**config.mk**
```make
export PLATFORM = asap7
export DESIGN_NAME = gray_ptr_counter
export DESIGN_NICKNAME = d
export VERILOG_FILES = /design/src/rtl/gray_ptr_counter.sv
export SDC_FILE = /design/constraint.sdc
export NUM_CORES = 1
export LEC_CHECK = 0
export ABC_AREA = 1
export BUFFER_PORTS_ARGS = -buffer_cell BUFx4_ASAP7_75t_R
export CORE_MARGIN = 2.5
export CORE_UTILIZATION = 53
export CORNER = TC
export DETAILED_ROUTE_END_ITERATION = 8
export MAX_ROUTING_LAYER = M5
export PLACE_DENSITY = 0.84
export SYNTH_ARGS = -nofsm -noshare
export SYNTH_HDL_FRONTEND = slang
export SYNTH_SLANG_ARGS = --single-unit
```
**constraint.sdc**
```tcl
# times in ps, capacitances in fF
create_clock -name clk -period 400 [get_ports clk]
set_input_delay 100 -clock clk [delete_from_list [all_inputs] [get_ports clk]]
set_output_delay 100 -clock clk [all_outputs]
set_load 3 [all_outputs]
```
**src/rtl/gray_ptr_counter.sv**
```systemverilog
// gray_ptr_counter
//   Registered binary/Gray pointer counter for CDC FIFO pointers. The Gray copy
//   is its own flop bank loaded from the next-state value, so it can be
//   synchronised into another clock domain without decode glitches.
// Parameters
//   WIDTH    counter / Gray width in bits (>=2)
//   SATURATE 0: wrap modulo 2**WIDTH, 1: saturate at MAXCNT
//   MAXCNT   terminal count when SATURATE=1 (<= 2**WIDTH-1)
// Ports
//   clk        rising-edge clock
//   reset_n    asynchronous active-low reset
//   inc        advance count by one
//   clr        synchronous clear of count and ovf (highest priority)
//   load       synchronous load of load_val (clamped to TC when saturating)
//   load_val   binary value to load
//   bin_out    registered binary count
//   gray_out   registered Gray count
//   gray_next  combinational Gray of the next count (lookahead compares)
//   at_max     registered, count equals terminal count
//   ovf        registered sticky overflow flag
module gray_ptr_counter #(
   parameter int unsigned WIDTH    = 5,
   parameter bit          SATURATE = 1'b0,
   parameter int unsigned MAXCNT   = (2**WIDTH) - 1
) (
   input  logic             clk,
   input  logic             reset_n,
   input  logic             inc,
   input  logic             clr,
   input  logic             load,
   input  logic [WIDTH-1:0] load_val,
   output logic [WIDTH-1:0] bin_out,
   output logic [WIDTH-1:0] gray_out,
   output logic [WIDTH-1:0] gray_next,
   output logic             at_max,
   output logic             ovf
);

   localparam logic [WIDTH-1:0] TC         = SATURATE ? WIDTH'(MAXCNT) : {WIDTH{1'b1}};
   localparam logic             AT_MAX_RST = (TC == {WIDTH{1'b0}});

   logic [WIDTH-1:0] next_bin;
   logic             next_ovf;

   // Next count and overflow, priority clr > load > inc > hold
   always_comb begin
      next_bin = bin_out;
      next_ovf = ovf;
      if (clr) begin
         next_bin = '0;
         next_ovf = 1'b0;
      end else if (load) begin
         if (SATURATE && (load_val > TC)) begin
            next_bin = TC;
         end else begin
            next_bin = load_val;
         end
      end else if (inc) begin
         if (bin_out < TC) begin
            next_bin = bin_out + WIDTH'(1);
         end else begin
            // At terminal count: hold when saturating, otherwise wrap to zero
            next_bin = SATURATE ? TC : '0;
            next_ovf = 1'b1;
         end
      end
   end

   // Gray of the next value feeds both the lookahead output and the Gray flops
   assign gray_next = next_bin ^ (next_bin >> 1);

   // State registers
   always_ff @(posedge clk or negedge reset_n) begin
      if (!reset_n) begin
         bin_out  <= '0;
         gray_out <= '0;
         at_max   <= AT_MAX_RST;
         ovf      <= 1'b0;
      end else begin
         bin_out  <= next_bin;
         gray_out <= gray_next;
         at_max   <= (next_bin == TC);
         ovf      <= next_ovf;
      end
   end

endmodule
```
==> impl_metrics.yaml, run 1 <==
run_status:
  status: "completed"
clocking:
  cts_buffers: 3
  cts.sinks: 11
  cts_tree: "done"
  root_buffer: "BUFx2"
  htreeDepth: 1
  path_clk_slew_ps: 22
  clockBufferDepth: 2
  ctsResizeCount: 0
  clkLatencyLatePin_ps: 40
setup_path:
  ff2ff_setup_slack_ps: 171
  reg2reg_depth: 6
  worstPathArrival_ps: 283
  cp.required_ps: 300
  start_kind: "input port"
  path_max_fanout: 4
  cpLargestDelayFamily: "simple AND/OR/NAND/NOR gates"
  cp_cell_sequence: "BUFx4 > INVx4 > NOR2x2 > NAND3x2 > AND2x2 > NOR2x2 > XOR2x1 > BUFx4"
  max_stage_delay_ps: 33
  cp_slowest_cell: "BUFx4"
  endpoint_kind: "output pin"
  crit_cells: 8
  worst-path-buf-inv: 3
  path_class: "in2out"
route:
  topRoutingLayerUsed: "M5"
  drc: 0
  m4_length_um: 31
  m2_length_um: 60
  first_pass_iters: 2
  via_count: 663
  wl_m3_um: 112
  viasPerCell: 4.770
  drt-total-wl_um: 218
  ant_nets: 0
  initialDrtViolationCount: 7
  wl_per_cell_um: 1.568
run:
  maxCapViolations: 0
sta:
  rsz0062_at_grt: "no"
  min_period_ps: 383.4
  worst_pin_slew_ps: 56.02
  finClkSkew_ps: 2.715
  fin_crit_sh_pct: 95.85
  max_slew_margin_pct: 82.50
  hold_slack_ps: 55.83
  maxSlewViolCount: 0
  finalSetupTns_ps: 0
  fmaxAchievable_ghz: 2.608
  setup_violations: 0
  final_hold_viol_count: 0
yosys:
  synth.area.top_cells: "DFFASRHQNx1, OAI21x1, NOR2x2"
  seq_area_frac_synth_pct: 41.81
  yosys.area.top_type_share_pct: 41.81
  syn_avg_cell_area_sq_um: 0.1445
  yosys_register_bits: 11
  netlist_instances: 69
  synth_warnings: 1
  synth.distinct_cells: 22
  ys.flop_type: "DFFASRHQNx1"
  yosysTopAreaCell: "DFFASRHQNx1"
  yosysMostFrequentCell: "INVx1"
  synthesis.area_sq_um: 9.973
  synth_common_cells: "INVx1, DFFASRHQNx1, OAI21x1"
  synthArstFlopShare_pct: 100.0
floorplan:
  core_area_sq_um: 17.28
  num_io_pins: 27
  die_h_um: 9.337
  fp.dieW_um: 9.337
  rows: 15
  die_area_sq_um: 87.18
  initial_utilization_pct: 57.72
global_route:
  grt_util_all_layers_pct: 4.261
  grt_pass1_wl_um: 355
  grt_max_degree: 12
  grt_pass1_vias: 711
  overflow: 0
finish:
  drive_above_1_share_pct: 44.95
  nets: 120
  fin_area_sq_um: 14.32
  syn_to_final_growth_pct: 43.56
  insertedDiodeCount: 0
power_and_ir_drop:
  p_per_area_mw_per_mm2: 5847
  p_leak_nw: 10.07
  ir_drop_mv: 2.211
placed_design:
  hpwl_um: 195.5
  dpl_cell_area_sq_um: 13.71
  place.gp.congestion: 0.4959
  numPortBuffers: 26
min_path:
  min_path_type: "in2async"
==> registers in the layout, indices dropped and copies added, names as in the netlist <==
register,flops
ovf,1
at_max,1
bin_out,5
gray_out,4
==> through the flow <==
step	total power [mW]	util, %	std cells	setup slack [ps]
after floorplan	0.04882	-	79	63.06
after global placement	0.06187	79.32	132	13.98
after detailed placement	0.06235	79.32	132	12.01
after CTS	0.08305	81.01	136	4.872
after global routing	0.08695	82.87	139	9.661
final	0.08371	82.87	139	16.60
==> layout by cell type (no fill, tap or decap), drive strengths merged <==
cell and count:
BUF 33, INV 17, DFFASRHQN 11, TIEHI 11, OAI21 8, NAND2 7
NOR2 7, AOI21 4, XOR2 4, OA21 2, NAND3 2, XNOR2 1
AND2 1, NOR3 1
==> cell families after synthesis <==
| kind of cell | synth area share, % |
|---|---|
| xor gates and xnor gates | 8.480 |
| DFF | 41.81 |
| and+or+nand+nor | 22.22 |
| buffers and inverters | 10.96 |
| other | 0.4386 |
| AOI/OAI and AO/OA | 16.08 |
==> routing by layer <==
layer | global-route usage (%) | vias up
M1 | - | 266
M2 | 5.048 | 345
M3 | 6.860 | 36
M4 | 2.731 | 16
M5 | 1.404 | 0
M6 | - | 0
M7 | - | -
==> final timing paths <==
kind                                     end  startpoint
worst max-delay path            gray_next[3]         inc
worst min-delay path             gray_out[2]     reset_n
worst max register to register   gray_out[0]  bin_out[1]
worst min register to register           ovf         ovf
max in group asynchronous                ovf     reset_n
min in group clk                         ovf         ovf
==> what timing repair did <==
| item | CTS | global route |
|---|---|---|
| hold endpoints to repair | 0 | 0 |
| setup buffers | 0 | 3 |
| hold buffers | 0 | 0 |
| endpoints found under the setup margin | 0 | 2 |
==> power by group <==
part	internal, mW	leakage (nW)	switching [mW]	total, mW
clock network	0.0101	0.273	0.0112	0.0213
logic	0.0156	8.03	0.0188	0.0344
registers	0.0265	1.77	0.00158	0.0281
==> cell type report <==
class,count,area [sq um]
fillers,87,2.960
repair buffers,29,2.974
well taps,30,0.8748
multi-input cells,37,4.666
clock buffers,4,0.2916
inverters,17,0.8602
flip-flops and latches,11,4.170
tie cells,11,0.4811
(Power assumes the default switching activity.)
==> run 2: changes to the inputs <==
--- a/config.mk
+++ b/config.mk
@@ -8,11 +8,11 @@
 export ABC_AREA = 1
 export BUFFER_PORTS_ARGS = -buffer_cell BUFx4_ASAP7_75t_R
 export CORE_MARGIN = 2.5
-export CORE_UTILIZATION = 53
+export CORE_UTILIZATION = 49
 export CORNER = TC
 export DETAILED_ROUTE_END_ITERATION = 8
 export MAX_ROUTING_LAYER = M5
-export PLACE_DENSITY = 0.84
+export PLACE_DENSITY = 0.78
 export SYNTH_ARGS = -nofsm -noshare
 export SYNTH_HDL_FRONTEND = slang
 export SYNTH_SLANG_ARGS = --single-unit
==> constraint.sdc (replaced) <==
# times in ps, capacitances in fF
create_clock -name clk -period 353 [get_ports clk]
set_input_delay 88.25 -clock clk [delete_from_list [all_inputs] [get_ports clk]]
set_output_delay 88.25 -clock clk [all_outputs]
set_load 3 [all_outputs]
==> run 2 against run 1 <==
Compared with the run above: the run now ends with setup timing unresolved; global-route usage shrank 0.080 points; sequential share of layout area fell by 2.3 points; highest routed layer unchanged; clock-buffer cell count did not move.
==> impl_metrics.yaml, run 2 (synthesis results as in run 1) <==
power_and_ir_drop:
  p_comb_share_pct: 45.4
  ir_drop_mv: 2.381
  p_sw_mw: 0.03709
  p_sw_share_pct: 36.65
  clock_power_share_pct: 23.3
  p_per_area_mw_per_mm2: 6499
  seqPwrFrac_pct: 31.2
  finalPower_mw: 0.1012
  p_leak_nw: 12.00
  internal_power_mw: 0.06410
sta:
  max_slew_margin_pct: 82.80
  final_hold_viol_count: 0
  min_period_ps: 356.2
  fmaxAchievable_ghz: 2.807
  finClkSkew_ps: 2.160
  fin_crit_sh_pct: 100.9
  rsz0062_at_grt: "yes"
  finalSetupTns_ps: -3.223
  maxSlewViolCount: 0
  hold_slack_ps: 43.70
  worst_slack_ps: -3.223
  setup_violations: 1
  worst_pin_slew_ps: 55.04
placed_design:
  place_inst: 138
  numPortBuffers: 26
  dp_slack_ps: -4.578
  place.gp.congestion: 0.5015
  hpwl_um: 193.7
global_route:
  grt_util_all_layers_pct: 4.181
  grt_pass1_vias: 779
  overflow: 0
  grt_pass1_wl_um: 355
  grt_max_degree: 12
clocking:
  cts.sinks: 11
  clkLatencyLatePin_ps: 41
  cts_buffers: 3
  root_buffer: "BUFx2"
  clockBufferDepth: 2
  hold_buffers: 0
  htreeDepth: 1
  path_clk_slew_ps: 20
  cts_tree: "done"
floorplan:
  rows: 15
  fp.dieW_um: 9.511
  num_io_pins: 27
  initial_utilization_pct: 55.61
  die_area_sq_um: 90.46
  die_h_um: 9.511
  core_area_sq_um: 17.93
setup_path:
  path_max_fanout: 3
  cp_cell_sequence: "BUFx3 > INVx2 > NAND3x1 > AOI21x1 > NOR2x2 > XOR2x2 > BUFx6f"
  reg2reg_depth: 9
  r2r_end: "at_max"
  path_class: "reg2out"
  endpoint_kind: "output pin"
  r2r_start: "bin_out[2]"
  cp_slowest_cell: "DFFASRHQNx1"
  cp.required_ps: 265
  worstPathArrival_ps: 268
  max_stage_delay_ps: 71
  ff2ff_setup_slack_ps: 107
  start_kind: "register"
finish:
  insertedDiodeCount: 0
  reg_top3: "bin_out x5, gray_out x4"
  drive_above_1_share_pct: 50.41
  syn_to_final_growth_pct: 56.14
  layout.area.seq_sq_um: 4.170
  top_register: "bin_out"
  multiInputGateArea_sq_um: 4.666
  most-common-layout-cells: "BUFx4, BUFx3, INVx1"
  final_cells: 151
  nFillCells: 68
  largest_reg_flops: 5
  nets: 132
  final_common_cell: "BUFx4"
run:
  maxCapViolations: 0
run_status:
  failed_checks: "setup timing"
  status: "finished, violations left"
route:
  drt-total-wl_um: 249
  viasPerCell: 4.914
  drc: 0
  via_count: 742
  ant_nets: 0
  first_pass_iters: 3
  wl_per_cell_um: 1.649
  initialDrtViolationCount: 13
min_path:
  min_path_type: "in2async"
[run 2: power groups by stage]
| stage | Combinational [mW] | Sequential [mW] | Clock, mW |
|---|---|---|---|
| 2_1_floorplan | 0.0222 | 0.0331 | 0 |
| 3_5_place_dp | 0.0391 | 0.0330 | 0 |
| 3_3_place_gp | 0.0388 | 0.0330 | 0 |
| 5_1_grt | 0.0482 | 0.0318 | 0.0249 |
| 6_report | 0.0460 | 0.0316 | 0.0236 |
| 4_1_cts | 0.0426 | 0.0316 | 0.0236 |
[run 2: worst max-delay path by stage]
| stage | slack [ps] | endpoint | startpoint |
|---|---|---|---|
| after floorplan | 40 | gray_next[3] | load |
| after global placement | -3 | gray_next[2] | inc |
| after detailed placement | -5 | gray_next[2] | inc |
| after CTS | 0.1 | gray_next[2] | bin_out[0] |
| after global routing | -12 | gray_next[0] | bin_out[1] |
| final | -3 | gray_next[0] | bin_out[1] |
[run 2: layout make-up]
class	count	share of cell area, %
Sequential cell	11	26.78
Timing Repair Buffer	41	26.97
Tap cell	30	5.618
Inverter	17	5.712
Multi-Input combinational cell	37	29.96
Clock buffer	4	1.873
Tie cell	11	3.090
[run 2: critical path: cells and delay by family, from the launching register on]
kind	cells	cell delay (ps)
AO/OA/AOI/OAI	1	23
XOR/XNOR	1	40
buffers and inverters	3	60
flip-flops	1	71
AND/OR/NAND/NOR	2	31
[run 2: repair_timing]
action	in CTS	in global routing
setup buffers	5	4
pin swaps	5	6
resized for setup	4	6
setup endpoints to repair	5	4
[run 2: routing by layer]
metal | wire length, um | up-vias | part of all wire, % | track usage (%)
M5 | 13 | 0 | 5.2 | 0.9624
M3 | 135 | 44 | 54 | 7.302
M1 | - | 288 | - | -
M6 | 0 | 0 | 0 | -
M2 | 62 | 395 | 25 | 4.314
M7 | 0 | - | 0 | -
M4 | 38 | 15 | 15 | 3.084
[run 2: stage by stage]
| stage | util [%] | instance area, sq um |
|---|---|---|
| floorplan | - | 10.41 |
| global placement | 79.35 | 14.23 |
| detailed placement | 79.35 | 14.23 |
| CTS | 84.07 | 15.08 |
| global route | 86.83 | 15.57 |
| finish | 86.83 | 15.57 |
==> run 3: changes to the inputs <==
--- a/config.mk
+++ b/config.mk
@@ -7,8 +7,10 @@
 export LEC_CHECK = 0
 export ABC_AREA = 1
 export BUFFER_PORTS_ARGS = -buffer_cell BUFx4_ASAP7_75t_R
+export CELL_PAD_IN_SITES_DETAIL_PLACEMENT = 1
+export CELL_PAD_IN_SITES_GLOBAL_PLACEMENT = 1
 export CORE_MARGIN = 2.5
-export CORE_UTILIZATION = 49
+export CORE_UTILIZATION = 38
 export CORNER = TC
 export DETAILED_ROUTE_END_ITERATION = 8
 export MAX_ROUTING_LAYER = M5
==> run 3 against run 2 <==
Compared with the run above: the run still ends with setup timing unresolved; cell count rose by 6.6%; clock-buffer cell count stayed put; routed wire length did not move; global-route usage barely moved; first-iteration DRC count grew 15%; clock skew up 0.76 ps; critical endpoint is now gray_next[3]; clock power about the same; largest power group unchanged.
==> impl_metrics.yaml, run 3 (synthesis results as in run 1) <==
finish:
  final_util_pct: 65.60
  largest_reg_flops: 5
  reg_top3: "bin_out x5, gray_out x4"
  most-common-layout-cells: "BUFx4, BUFx3, INVx1, DFFASRHQNx1, TIEHIx1"
  top_register: "bin_out"
  syn_to_final_growth_pct: 62.28
  final_common_cell: "BUFx4"
  nets: 136
  drive_above_1_share_pct: 52.80
  insertedDiodeCount: 0
route:
  ant_nets: 0
  drt-total-wl_um: 249
  first_pass_iters: 2
  wl_m3_um: 127
  via_count: 741
  m2_length_um: 73
  drc: 0
  m4_length_um: 28
  initialDrtViolationCount: 15
  viasPerCell: 4.602
  wl_per_cell_um: 1.547
clocking:
  hold_buffers: 0
  clockBufferDepth: 2
  clkLatencyLatePin_ps: 40
  htreeDepth: 1
  cts_tree: "done"
  cts_buffers: 3
  root_buffer: "BUFx2"
  cts.sinks: 11
  path_clk_slew_ps: 22
placed_design:
  numPortBuffers: 26
  dp_slack_ps: -9.261
  hpwl_um: 210.5
  place.gp.congestion: 0.4983
run_status:
  failed_checks: "setup timing"
  status: "finished, violations left"
power_and_ir_drop:
  ir_drop_mv: 3.267
  finalPower_mw: 0.1023
  p_leak_nw: 12.79
  p_per_area_mw_per_mm2: 6319
sta:
  min_period_ps: 353.9
  maxSlewViolCount: 0
  fmaxAchievable_ghz: 2.826
  worst_slack_ps: -0.8603
  setup_violations: 2
  hold_slack_ps: 44.34
  final_hold_viol_count: 0
  worst_pin_slew_ps: 52.62
  finClkSkew_ps: 2.925
  rsz0062_at_grt: "yes"
  fin_crit_sh_pct: 100.2
  max_slew_margin_pct: 83.56
floorplan:
  core_area_sq_um: 24.67
  rows: 18
  die_area_sq_um: 102.5
  initial_utilization_pct: 40.43
  fp.dieW_um: 10.12
  num_io_pins: 27
  die_h_um: 10.12
setup_path:
  path_class: "reg2out"
  path_max_fanout: 3
  worstSetupStartpoint: "bin_out[0]"
  start_kind: "register"
  worstPathArrival_ps: 266
  endpoint_kind: "output pin"
  r2r_start: "bin_out[0]"
  cp.required_ps: 265
  ff2ff_setup_slack_ps: 92
global_route:
  grt_max_degree: 12
  overflow: 0
  grt_pass1_wl_um: 400
  grt_pass1_vias: 790
  grt_util_all_layers_pct: 4.142
min_path:
  min_path_type: "in2async"
run:
  maxCapViolations: 0
run 3: cell count changes in the layout (fill, tap and decap cells not counted):
cell / delta
BUFx4f: +2
INVx5: -1
BUFx4: -2
BUFx3: +3
INVx1: -1
BUFx6f: +1
INVx3: +2
run 3: cell type report:
| class | instances | area (sq um) |
|---|---|---|
| Clock buffer | 4 | 0.2916 |
| Fill cell | 197 | 8.486 |
| Inverter | 17 | 0.8894 |
| Multi-Input combinational cell | 37 | 4.666 |
| Sequential cell | 11 | 4.170 |
| Tap cell | 36 | 1.050 |
| Tie cell | 11 | 0.4811 |
| Timing Repair Buffer | 45 | 4.636 |
run 3: stage by stage:
step | setup TNS [ps] | std cells | area (sq um)
2_1_floorplan | 0 | 79 | 10.41
3_3_place_gp | -13.94 | 145 | 14.49
3_5_place_dp | -23.50 | 145 | 14.49
4_1_cts | -6.727 | 157 | 15.76
5_1_grt | -37.29 | 161 | 16.18
6_report | -1.433 | 161 | 16.18
run 3: worst paths after layout:
| kind | end | depth (start not counted) |
|---|---|---|
| max in group asynchronous | bin_out[1] | 1 |
| min reg2reg | ovf | 2 |
| max reg2reg | at_max | 11 |
| min in group clk | ovf | 2 |
| min | bin_out[4] | 1 |
| max | gray_next[3] | 8 |
run 3: critical path, cell delays in order (launching register included):
cell and delay (ps):
DFFASRHQNx1 62, BUFx6f 24, NOR2x2 15, NAND3x2 14, BUFx3 22, OAI21x1 17, NOR2x2 17, XOR2x1 29
BUFx6f 23
run 3: where the power goes:
| group | total (mW) | switching [mW] | leakage (nW) | internal (mW) |
|---|---|---|---|---|
| logic | 0.0470 | 0.0234 | 10.7 | 0.0236 |
| registers | 0.0316 | 0.00157 | 1.77 | 0.0300 |
| clock network | 0.0236 | 0.0121 | 0.273 | 0.0115 |
run 3: layer usage:
layer / global-route usage (%) / part of all wire (%) / up-vias
M7: - / 0 / -
M6: - / 0 / 0
M5: 1.865 / 7.6 / 0
M4: 2.285 / 11 / 21
M3: 6.669 / 51 / 42
M2: 4.793 / 29 / 379
M1: - / - / 299
run 3: timing repair:
item                       in CTS  in global routing
resized for setup              10                  3
setup endpoints to repair       5                  5
pin swaps                       9                  3
setup buffers                   8                  4
